## src/rtl/retry_grant_sched_if.sv

```systemverilog
// Grant-channel interface for retry_grant_sched.
// Bundles the request vector, credit-return strobe, grant handshake and the
// status/error outputs. The master modport is the scheduler side; the slave
// modport is the requester/consumer side.
interface retry_grant_sched_if #(
  parameter int NUM_REQ = 16,
  parameter int ID_BW   = 4
);
  logic [NUM_REQ-1:0] req_vld;
  logic               crd_rtn_vld;
  logic [ID_BW-1:0]   crd_rtn_id;
  logic               vld_out_grant;
  logic [ID_BW-1:0]   grant_des_id;
  logic               rdy_out_grant;
  logic               busy;
  logic               err_crd_ovf;
  logic               err_timeout;

  modport master (
    input  req_vld, crd_rtn_vld, crd_rtn_id, rdy_out_grant,
    output vld_out_grant, grant_des_id, busy, err_crd_ovf, err_timeout
  );

  modport slave (
    output req_vld, crd_rtn_vld, crd_rtn_id, rdy_out_grant,
    input  vld_out_grant, grant_des_id, busy, err_crd_ovf, err_timeout
  );
endinterface

```

## src/rtl/retry_grant_sched.sv

```systemverilog
// Round-robin, credit-gated grant scheduler for the retry engine.
// Each destination owns a credit counter. A grant is issued only to a
// requester holding at least one credit, and each accepted grant consumes one
// credit. Credits come back through the crd_rtn_* strobe.
// Optional feature: define RETRY_GRANT_TMO_EN to build the stall-timeout
// counter that drives err_timeout. Without it err_timeout is tied to 0.
module retry_grant_sched #(
  parameter int NUM_REQ = 16,
  parameter int ID_BW   = 4,
  parameter int CRD_BW  = 3,
  parameter int MAX_CRD = 4,
  parameter int TMO_CYC = 256
) (
  input logic                 clk,
  input logic                 rst_n,
  retry_grant_sched_if.master gif
);

  typedef enum logic {IDLE, GRANT} state_e;

  localparam logic [CRD_BW-1:0] MAX_C = CRD_BW'(MAX_CRD);

  state_e                          state_q, state_d;
  logic                            vld_q, vld_d;
  logic [ID_BW-1:0]                gid_q, gid_d;
  logic [ID_BW-1:0]                ptr_q, ptr_d;
  logic                            busy_q, busy_d;
  logic                            ovf_q, ovf_d;
  logic [NUM_REQ-1:0][CRD_BW-1:0]  crd_q, crd_d;

  logic [NUM_REQ-1:0]              elig;
  logic [NUM_REQ-1:0]              consume;
  logic [NUM_REQ-1:0]              rtn;
  logic [ID_BW-1:0]                sel_ptr;
  logic                            hs;
  logic                            rtn_in_range;

`ifdef RETRY_GRANT_TMO_EN
  logic [15:0]                     stall_q, stall_d;
  logic                            tmo_q, tmo_d;
`endif

  // First set bit of e at or after p, wrapping modulo NUM_REQ.
  function automatic logic [ID_BW-1:0] pick(input logic [NUM_REQ-1:0] e,
                                            input logic [ID_BW-1:0]   p);
    logic [ID_BW-1:0] res;
    logic             found;
    int               idx;
    res   = '0;
    found = 1'b0;
    for (int k = 0; k < NUM_REQ; k++) begin
      idx = int'(p) + k;
      if (idx >= NUM_REQ) idx = idx - NUM_REQ;
      if (!found && e[idx]) begin
        res   = ID_BW'(idx);
        found = 1'b1;
      end
    end
    return res;
  endfunction

  // Next-state: credit bookkeeping, arbitration and grant FSM.
  always_comb begin
    // NOTE: every signal gets a default first so no path leaves it unassigned (no latch).
    state_d = state_q;
    vld_d   = vld_q;
    gid_d   = gid_q;
    ptr_d   = ptr_q;
    crd_d   = crd_q;
    elig    = '0;
    consume = '0;
    rtn     = '0;

    hs           = vld_q && gif.rdy_out_grant;
    rtn_in_range = int'(gif.crd_rtn_id) < NUM_REQ;
    ovf_d        = ovf_q || (gif.crd_rtn_vld && !rtn_in_range);

    for (int i = 0; i < NUM_REQ; i++) begin
      consume[i] = hs && (gid_q == ID_BW'(i));
      rtn[i]     = gif.crd_rtn_vld && (gif.crd_rtn_id == ID_BW'(i));
      // Eligibility sees this cycle's consumption but not this cycle's return.
      elig[i]    = gif.req_vld[i] && (crd_q[i] != '0) &&
                   !(consume[i] && (crd_q[i] == CRD_BW'(1)));
      if (rtn[i] && !consume[i]) begin
        if (crd_q[i] == MAX_C) ovf_d    = 1'b1;
        else                   crd_d[i] = crd_q[i] + CRD_BW'(1);
      end else if (consume[i] && !rtn[i]) begin
        crd_d[i] = crd_q[i] - CRD_BW'(1);
      end
    end

    // After a handshake the search restarts just past the winner.
    sel_ptr = ptr_q;
    if (hs) sel_ptr = (int'(gid_q) == NUM_REQ - 1) ? '0 : gid_q + ID_BW'(1);

    unique case (state_q)
      IDLE: begin
        if (|elig) begin
          state_d = GRANT;
          vld_d   = 1'b1;
          gid_d   = pick(elig, ptr_q);
        end
      end
      GRANT: begin
        // Without a handshake the issued grant is held unchanged.
        if (hs) begin
          ptr_d = sel_ptr;
          if (|elig) begin
            gid_d = pick(elig, sel_ptr);
          end else begin
            state_d = IDLE;
            vld_d   = 1'b0;
          end
        end
      end
      default: begin
        state_d = IDLE;
        vld_d   = 1'b0;
      end
    endcase

    busy_d = (state_d == GRANT);

`ifdef RETRY_GRANT_TMO_EN
    // Count consecutive stalled cycles; a handshake or idle clears the count.
    stall_d = '0;
    tmo_d   = tmo_q;
    if (vld_q && !gif.rdy_out_grant) begin
      stall_d = (stall_q == 16'hFFFF) ? stall_q : stall_q + 16'd1;
      if (int'(stall_q) + 1 >= TMO_CYC) tmo_d = 1'b1;
    end
`endif
  end

  // State, registered outputs and credit counters.
  always_ff @(posedge clk or negedge rst_n) begin
    if (!rst_n) begin
      state_q <= IDLE;
      vld_q   <= 1'b0;
      gid_q   <= '0;
      ptr_q   <= '0;
      busy_q  <= 1'b0;
      ovf_q   <= 1'b0;
      // NOTE: the credit array is real state that must start full, so it is reset like any flop.
      for (int i = 0; i < NUM_REQ; i++) crd_q[i] <= MAX_C;
`ifdef RETRY_GRANT_TMO_EN
      stall_q <= '0;
      tmo_q   <= 1'b0;
`endif
    end else begin
      // NOTE: non-blocking assignments so every flop samples pre-edge values.
      state_q <= state_d;
      vld_q   <= vld_d;
      gid_q   <= gid_d;
      ptr_q   <= ptr_d;
      busy_q  <= busy_d;
      ovf_q   <= ovf_d;
      crd_q   <= crd_d;
`ifdef RETRY_GRANT_TMO_EN
      stall_q <= stall_d;
      tmo_q   <= tmo_d;
`endif
    end
  end

  assign gif.vld_out_grant = vld_q;
  assign gif.grant_des_id  = gid_q;
  assign gif.busy          = busy_q;
  assign gif.err_crd_ovf   = ovf_q;
`ifdef RETRY_GRANT_TMO_EN
  assign gif.err_timeout   = tmo_q;
`else
  assign gif.err_timeout   = 1'b0;
`endif

endmodule

```

## src/flat_wrapper.sv

```systemverilog
// flat-port wrapper written by rule: the top's interface ports become plain ports
module retry_grant_sched_flat 
#(
  parameter int NUM_REQ = 16,
  parameter int ID_BW   = 4,
  parameter int CRD_BW  = 3,
  parameter int MAX_CRD = 4,
  parameter int TMO_CYC = 256
)
  (clk, rst_n, gif_req_vld, gif_crd_rtn_vld, gif_crd_rtn_id, gif_rdy_out_grant, gif_vld_out_grant, gif_grant_des_id, gif_busy, gif_err_crd_ovf, gif_err_timeout);
  retry_grant_sched_if #(.NUM_REQ(NUM_REQ), .ID_BW(ID_BW)) gif_i ();
  input logic clk;
  input logic rst_n;
  input wire logic [$bits(gif_i.req_vld)-1:0] gif_req_vld;
  input wire logic [$bits(gif_i.crd_rtn_vld)-1:0] gif_crd_rtn_vld;
  input wire logic [$bits(gif_i.crd_rtn_id)-1:0] gif_crd_rtn_id;
  input wire logic [$bits(gif_i.rdy_out_grant)-1:0] gif_rdy_out_grant;
  output wire logic [$bits(gif_i.vld_out_grant)-1:0] gif_vld_out_grant;
  output wire logic [$bits(gif_i.grant_des_id)-1:0] gif_grant_des_id;
  output wire logic [$bits(gif_i.busy)-1:0] gif_busy;
  output wire logic [$bits(gif_i.err_crd_ovf)-1:0] gif_err_crd_ovf;
  output wire logic [$bits(gif_i.err_timeout)-1:0] gif_err_timeout;
  assign gif_i.req_vld = gif_req_vld;
  assign gif_i.crd_rtn_vld = gif_crd_rtn_vld;
  assign gif_i.crd_rtn_id = gif_crd_rtn_id;
  assign gif_i.rdy_out_grant = gif_rdy_out_grant;
  assign gif_vld_out_grant = gif_i.vld_out_grant;
  assign gif_grant_des_id = gif_i.grant_des_id;
  assign gif_busy = gif_i.busy;
  assign gif_err_crd_ovf = gif_i.err_crd_ovf;
  assign gif_err_timeout = gif_i.err_timeout;
  retry_grant_sched #(.NUM_REQ(NUM_REQ), .ID_BW(ID_BW), .CRD_BW(CRD_BW), .MAX_CRD(MAX_CRD), .TMO_CYC(TMO_CYC)) u_core (.clk(clk), .rst_n(rst_n), .gif(gif_i));
endmodule
```

## config.mk

```make
export PLATFORM = ihp-sg13g2
export DESIGN_NAME = retry_grant_sched_flat
export DESIGN_NICKNAME = d
export VERILOG_FILES = /design/src/rtl/retry_grant_sched_if.sv /design/src/rtl/retry_grant_sched.sv /design/src/flat_wrapper.sv
export SDC_FILE = /design/constraint.sdc
export NUM_CORES = 1
export LEC_CHECK = 0
export CAP_MARGIN = 15
export CORE_UTILIZATION = 55
export DETAILED_ROUTE_END_ITERATION = 10
export DONT_BUFFER_PORTS = 1
export PLACE_DENSITY = 0.69
export SYNTH_ARGS = -nofsm -noshare
export SYNTH_HDL_FRONTEND = slang
export SYNTH_SLANG_ARGS = --single-unit
```

## constraint.sdc

```tcl
create_clock -name clk -period 4 [get_ports clk]
set_clock_uncertainty 0.1 [all_clocks]
set_input_delay 0.8 -clock clk [delete_from_list [all_inputs] [get_ports clk]]
set_output_delay 0.8 -clock clk [all_outputs]
set_load 0.1 [all_outputs]
```

==> results of run 1 <==
-- layout make-up --
class,count,share of cell area
clock buffers,17,0.04673
clock inverters,5,0.001697
inverters,33,0.01143
multi-input cells,1001,0.7229
flip-flops and latches,59,0.1802
tie cells,1,0.0004526
repair buffers,80,0.03655
-- metrics by stage --
| step | area, µm² | hold WS [ns] | utilization |
|---|---|---|---|
| after floorplan | 15940 | 0.1671 | - |
| final | 16040 | 0.1882 | 0.5674 |
| after global routing | 16040 | 0.2075 | 0.5674 |
| after CTS | 16040 | 0.1927 | 0.5674 |
| after detailed placement | 15260 | 0.1848 | 0.5399 |
| after global placement | 15260 | 0.1793 | 0.5399 |
-- flip-flops by register name, indices dropped and copies added (netlist names) --
signal	cells
u_core.crd_q	48
u_core.gif.grant_des_id	4
u_core.ptr_q	4
u_core.gif.err_crd_ovf	1
u_core.gif.vld_out_grant	1
u_core.state_q	1
-- routing by layer --
metal	GRT usage	routed length (µm)	part of all wire
Metal3	0.2004	18020	0.45
Metal5	0	180	0.0045
Metal2	0.3120	18460	0.46
Metal4	0.01044	3674	0.091
-- power by group through the flow --
stage,clock (mW),sequential (mW),combinational (mW)
detailed placement,0,1.43,4.76
CTS,0.853,1.42,4.78
global placement,0,1.42,4.75
global route,0.887,1.46,5.25
floorplan,0,1.33,3.99
finish,0.840,1.42,4.90
-- path summary, 6_finish.rpt --
check / start / endpoint / slack [ns] / cells past startpoint
setup / recovery: u_core.gif.grant_des_id[2] / u_core.gif.grant_des_id[1] / 0.43 / 14
hold / removal: u_core.crd_q[14] / u_core.crd_q[14] / 0.19 / 1
setup reg to reg: u_core.gif.grant_des_id[2] / u_core.gif.grant_des_id[1] / 0.43 / 14
hold reg to reg: u_core.crd_q[14] / u_core.crd_q[14] / 0.19 / 1
max in group asynchronous: rst_n / u_core.crd_q[25] / 3.26 / 0
min in group asynchronous: rst_n / u_core.crd_q[28] / 0.50 / 0
-- worst max-delay path, cell delays in order (launching register included) --
cell and delay, ns:
dfrbpq_1 0.36, buf_1 0.22, and2_1 0.16, buf_1 0.20, nand4_1 0.41, and2_1 0.22, mux4_1 0.27, a22oi_1 0.16
nand4_1 0.30, or4_1 0.30, nor3_2 0.21, a221oi_1 0.15, and2_1 0.13, a21o_1 0.11, a221oi_1 0.13
-- Yosys cell counts (all sizes together), types with 33 or more instances --
cell type  count  share of area
a21oi         95          0.054
a221oi        41          0.037
a22oi         52          0.035
and2          47          0.027
buf          127          0.079
dfrbpq        59           0.18
inv           33          0.011
mux2          49          0.056
mux4          46           0.11
nand2        101          0.046
nand3         40          0.023
nor2         130          0.061
nor2b         35          0.020
nor3          45          0.027
o21ai         71          0.040
or2           36          0.021
xnor2         36          0.033
-- cells by family after synthesis --
kind of cell / Yosys count
xor+xnor: 56
flops: 59
compound gates: 273
mux: 95
simple gates: 577
other cells: 1
buf+inv: 160
==> summary.txt, run 1 <==
Route
  – Via Count: around 9400
  – DR iter-0 viols: roughly 840
  – DR DRC count: 0
  – DR vias/cell: between 7 and 8
  – First-pass iteration count of the detailed router: 5
  – WL final: between 40000 and 50000 µm
  – ANT nets after route: 0
  – Avg WL per Cell: ~34 µm

Synth
  – Syn Nets: between 1000 and 1500
  – Synth unique cells: 41
  – Post-synthesis mux area share: 0.1661
  – Compound-Gate Fraction of Synth Area: 0.1784
  – Syn. warnings: 1
  – XOR/XNOR Fraction of Synth Area: 0.05100
  – Flops & latches, synth: approximately 60
  – Simple-gate share of the synthesized area: 0.3317
  – Syn Std Cell Area: about 16000 µm²
  – Mean Syn Cell Area: roughly 13 µm²
  – Cells after synthesis: about 1200
  – Most common flop cell mapped by yosys: dfrbpq_1
  – Sequential area share after synthesis: 0.1814
  – Largest family of logic cells by synthesized area: simple AND/OR/NAND/NOR gates

Floorplan
  – Rows: 44
  – Die area: approximately 42000 µm²
  – Io pins: 32
  – Core area: about 28000 µm²
  – Starting Density: 0.5640
  – Die X: 205.2 µm
  – # Taps: 0
  – Die height: about 210 µm

Run status
  – Run status: finished, violations left
  – Failing checks: max-fanout violations

Power and ir drop
  – Switching pwr: approximately 3.3 mW
  – Sequential power share: 0.198
  – Clk network pwr share: 0.117
  – Leakage Power: ~840 nW
  – Total power: around 7 mW
  – Worst vdd ir: 12390 µV
  – Switching share of power: 0.4631
  – Comb power frac: 0.684
  – PD cells: 446.9 nW/µm²
  – Pint: 3.846 mW

Timing
  – Sum of negative setup slack: 0 ns
  – Final Hold Fails: 0
  – Worst-margin pin slew: 0.5985 ns
  – RSZ-0062 raised after global routing: no
  – # setup viols final: 0
  – Fin crit share: 0.8930
  – Post-route worst setup slack: 0.4280 ns
  – Max-fanout violation count: 1
  – F_max: roughly 280 MHz
  – Period minus WS final: ~3.6 ns
  – Slew HR: 0.7613
  – Final max-slew violation count: 0

CTS
  – Setup bufs post-CTS: 0
  – Total CTS buffers: 17
  – # resized after CTS: 0
  – CTS Hold Bufs: 0
  – Root Driver: buf_8
  – TritonCTS clock tree: done
  – Worst-skew pair later-pin latency: between 0.3 and 0.4 ns
  – Clock Sinks: 59
  – CTS clk-pin slew, worst paths: 0.03 ns
  – Clk buf depth: 2
  – Htree depth: 4

Cells and area
  – Final nets: roughly 1200
  – Area Growth Syn to Fin: 0.6035%
  – Layout Cells excl Fill: roughly 1200
  – FF/Latch Area: 2890 µm²
  – Area occupied by multi-input gates: 11590 µm²
  – Fillers: around 1600
  – Ant diodes: 0
  – Fraction of layout instances using a drive strength above 1: 0.04431
  – Most common cell after layout, fill and taps aside: nor2_1
  – Most frequent cells in the layout: nor2_1, nand2_1, a21oi_1, buf_1, o21ai_1

Place
  – GPL Wtd Cong: ~0.59
  – IO Port Bufs: 0
  – DPL Wire Length: ~33000 µm
  – DP Worst Slack: between 0.3 and 0.4 ns
  – Placed cell count: between 1000 and 1500

Setup path
  – Worst Setup Start Kind: flip-flop
  – WS Path Type: reg -> reg
  – CP Data Required Time: 4.05 ns
  – CP Capture Type: flip-flop
  – Worst EP arrival: approximately 3.6 ns
  – Crit Path Max Fanout: 8

Global route
  – All-Layer GR Usage: 0.1276
  – Largest net degree at the start of global routing: 60
  – First-pass GRT wire length: about 61000 µm
  – Initial antenna violation count: 0
  – Vias in the first global route: approximately 9000
  – Overflow after GRT: 0

Hold path
  – Hold WC Path Type: reg -> reg

Run
  – Max-Cap Viols: 0
Note: power is estimated with default switching activity, not from simulation.
==> run 2: changes to the inputs <==
--- a/config.mk
+++ b/config.mk
@@ -6,10 +6,11 @@
 export NUM_CORES = 1
 export LEC_CHECK = 0
 export CAP_MARGIN = 15
-export CORE_UTILIZATION = 55
+export CORE_UTILIZATION = 59
 export DETAILED_ROUTE_END_ITERATION = 10
 export DONT_BUFFER_PORTS = 1
-export PLACE_DENSITY = 0.69
+export GPL_TIMING_DRIVEN = 0
+export PLACE_DENSITY = 0.74
 export SYNTH_ARGS = -nofsm -noshare
 export SYNTH_HDL_FRONTEND = slang
 export SYNTH_SLANG_ARGS = --single-unit
==> summary.txt, run 2 (synthesized netlist as in run 1, its figures left out) <==
Setup path
  – Critical path cell sequence: buf_4 -> buf_1 -> buf_2 -> buf_1 -> buf_1 -> buf_4 -> buf_1 -> buf_2 -> buf_1 -> nor4_1 -> nor4_1 -> nor2_1 -> a221oi_1 -> nand2b_1 -> or2_2 -> nor3_1 -> a221oi_1 -> a21o_1 -> a221oi_1
  – Worst Path Buf+Inv: 9 (+7)
  – Max incr delay on CP: 0.34 ns (-0.07 ns)
  – Worst EP arrival: 3.81 ns (+0.19 ns)
  – Delay-heaviest family, CP: buffers and inverters
  – Slowest-stage cell, CP: a221oi_1
  – Crit Path Max Fanout: 8 (unchanged)
  – CP Data Required Time: 3.96 ns (-0.09 ns)
  – CP Capture Type: flip-flop
  – CP most frequent cell: buf_1
  – Worst Setup Start Kind: flip-flop
  – WS Path Type: reg -> reg
  – Worst path depth: 19 (+5)
  – Reg2Reg Depth: 19 (+5)

CTS
  – CTS Hold Bufs: 0 (unchanged)
  – Worst-skew pair later-pin latency: 0.29 ns (-0.02 ns)
  – Clk buf depth: 2 (unchanged)
  – CTS clk-pin slew, worst paths: 0.03 ns (about the same)
  – Total CTS buffers: 17 (unchanged)
  – Root Driver: buf_8
  – Htree depth: 4 (unchanged)
  – TritonCTS clock tree: done
  – Clock Sinks: 59 (unchanged)

Cells and area
  – FF/Latch Area: 2899 µm² (+0.31%)
  – Post-route cell area: 17210 µm² (+7.3%)
  – Largest reg by FF count: u_core.crd_q
  – Most common cell after layout, fill and taps aside: buf_1
  – Ant diodes: 0 (unchanged)
  – Area occupied by multi-input gates: 11620 µm² (+0.27%)
  – Fillers: 1462 (-9.1%)
  – Area Growth Syn to Fin: 7.968%
  – Max reg flops: 48 (unchanged)
  – Fraction of layout instances using a drive strength above 1: 0.08679 (+0.04248)
  – Most frequent cells in the layout: buf_1, nor2_1, nand2_1, a21oi_1, o21ai_1
  – Final nets: 1323 (+8.7%)

Timing
  – WHS: 0.1937 ns (+0.005528 ns)
  – Worst-margin pin slew: 0.6125 ns (+0.01394 ns)
  – Period minus WS final: 3.850 ns (+0.2781 ns)
  – Final max-slew violation count: 0 (unchanged)
  – Fin crit share: 0.9625 (+0.06953)
  – F_max: 259.7 MHz (-7.2%)
  – Final Hold Fails: 0 (unchanged)
  – Max-fanout violation count: 1 (unchanged)
  – # setup viols final: 0 (unchanged)
  – Slew HR: 0.7557 (-0.005561)

Run status
  – Failing checks: max-fanout violations
  – Run status: finished, violations left

Hold path
  – Hold WC Path Type: reg -> reg
  – Hold Crit Depth: 1 (unchanged)

Place
  – DP Area: 16260 µm² (+6.6%)
  – DPL Wire Length: 35340 µm (+7.5%)
  – IO Port Bufs: 0 (unchanged)
  – GPL Wtd Cong: 0.6474 (+9.1%)

Power and ir drop
  – PD cells: 440.7 nW/µm² (-1.4%)
  – Switching share of power: 0.4563 (-0.006824)
  – Switching pwr: 3.461 mW (+4.3%)
  – Worst vdd ir: 7084 µV (-43%)
  – Total power: 7.585 mW (+5.8%)
  – Leakage Power: 672.5 nW (-20%)
  – Comb power frac: 0.711 (+0.027)
  – Pint: 4.123 mW (+7.2%)
  – Clk network pwr share: 0.109 (-0.008)
  – Sequential power share: 0.180 (-0.018)

Route
  – DR vias/cell: 7.758 (-1.1%)
  – Via Count: 10100 (+7.6%)
  – DR DRC count: 0 (unchanged)
  – ANT nets after route: 0 (unchanged)
  – Metal4 WL: 5766 µm (+57%)
  – Avg WL per Cell: 33.46 µm (-0.79%)
  – DR iter-0 viols: 928 (+11%)
  – Length of routed wiring on Metal2: 19020 µm (+3.0%)
  – WL final: 43560 µm (+8.0%)
  – First-pass iteration count of the detailed router: 5 (unchanged)
  – WL Metal3: 18220 µm (+1.1%)

Floorplan
  – # Taps: 0 (unchanged)
  – Die height: 199.4 µm (-2.9%)
  – Core area: 26600 µm² (-5.9%)
  – Starting Density: 0.5991 (+0.03512)
  – Rows: 43 (-2.3%)
  – Die area: 39750 µm² (-5.6%)
  – Io pins: 32 (unchanged)
  – Die X: 199.4 µm (-2.9%)

Global route
  – Largest net degree at the start of global routing: 60 (unchanged)
  – Overflow after GRT: 0 (unchanged)
  – All-Layer GR Usage: 0.1441 (+0.01657)
  – First-pass GRT wire length: 65470 µm (+7.3%)
  – Vias in the first global route: 9326 (+5.5%)
  – Initial antenna violation count: 0 (unchanged)

Run
  – Max-Cap Viols: 0 (unchanged)
-- run 2: cell count changes in the layout (fill, tap and decap cells not counted), sizes merged --
cell,change
buf,+106
-- run 2: repair_timing --
item / in CTS / in global routing
hold endpoints to repair: 0 / 0
resized for setup: 4 / 14
setup endpoints to repair: 3 / 3
pin swaps: 3 / 8
setup buffers: 6 / 9
-- run 2: worst paths after layout --
check,startpoint,to,slack [ns]
setup / recovery,u_core.ptr_q[0],u_core.gif.grant_des_id[1],0.15
hold / removal,u_core.crd_q[44],u_core.crd_q[44],0.19
setup reg to reg,u_core.ptr_q[0],u_core.gif.grant_des_id[1],0.15
hold reg to reg,u_core.crd_q[44],u_core.crd_q[44],0.19
max in group asynchronous,rst_n,u_core.crd_q[44],3.24
min in group asynchronous,rst_n,u_core.crd_q[28],0.51
-- run 2: per-stage QoR --
stage          utilization  instances  setup WS (ns)   TNS [ns]
3_3_place_gp        0.5991       1221       -0.05712   -0.05712
3_5_place_dp        0.6111       1265        -0.2566    -0.5643
6_report            0.6469       1302         0.1498          0
4_1_cts             0.6423       1293        0.02085          0
2_1_floorplan            -       1221         0.8089          0
5_1_grt             0.6469       1302      -0.008219  -0.008219
-- run 2: routing by layer --
layer / share of wire / vias to the layer above / track usage
Metal5: 0.013 / - / 0.001601
Metal4: 0.13 / 70 / 0.02198
Metal3: 0.42 / 785 / 0.2178
Metal2: 0.44 / 4605 / 0.3510
Metal1: - / 4641 / -
-- run 2: area by class of cell --
| type | count | area share |
|---|---|---|
| timing repair buffer | 59 | 0.02583 |
| inverter | 33 | 0.01065 |
| buffer | 127 | 0.07412 |
| sequential | 59 | 0.1685 |
| multi-input combinational | 1001 | 0.6754 |
| clock inverter | 5 | 0.001581 |
| clock buffer | 17 | 0.04354 |
| tie | 1 | 0.0004217 |
-- run 2: power by group through the flow --
stage	logic [mW]	clock network [mW]	registers, mW
after global placement	5.00	0	1.36
after floorplan	3.99	0	1.33
after global routing	5.76	0.858	1.39
after CTS	5.19	0.832	1.37
final	5.39	0.825	1.37
after detailed placement	5.16	0	1.37
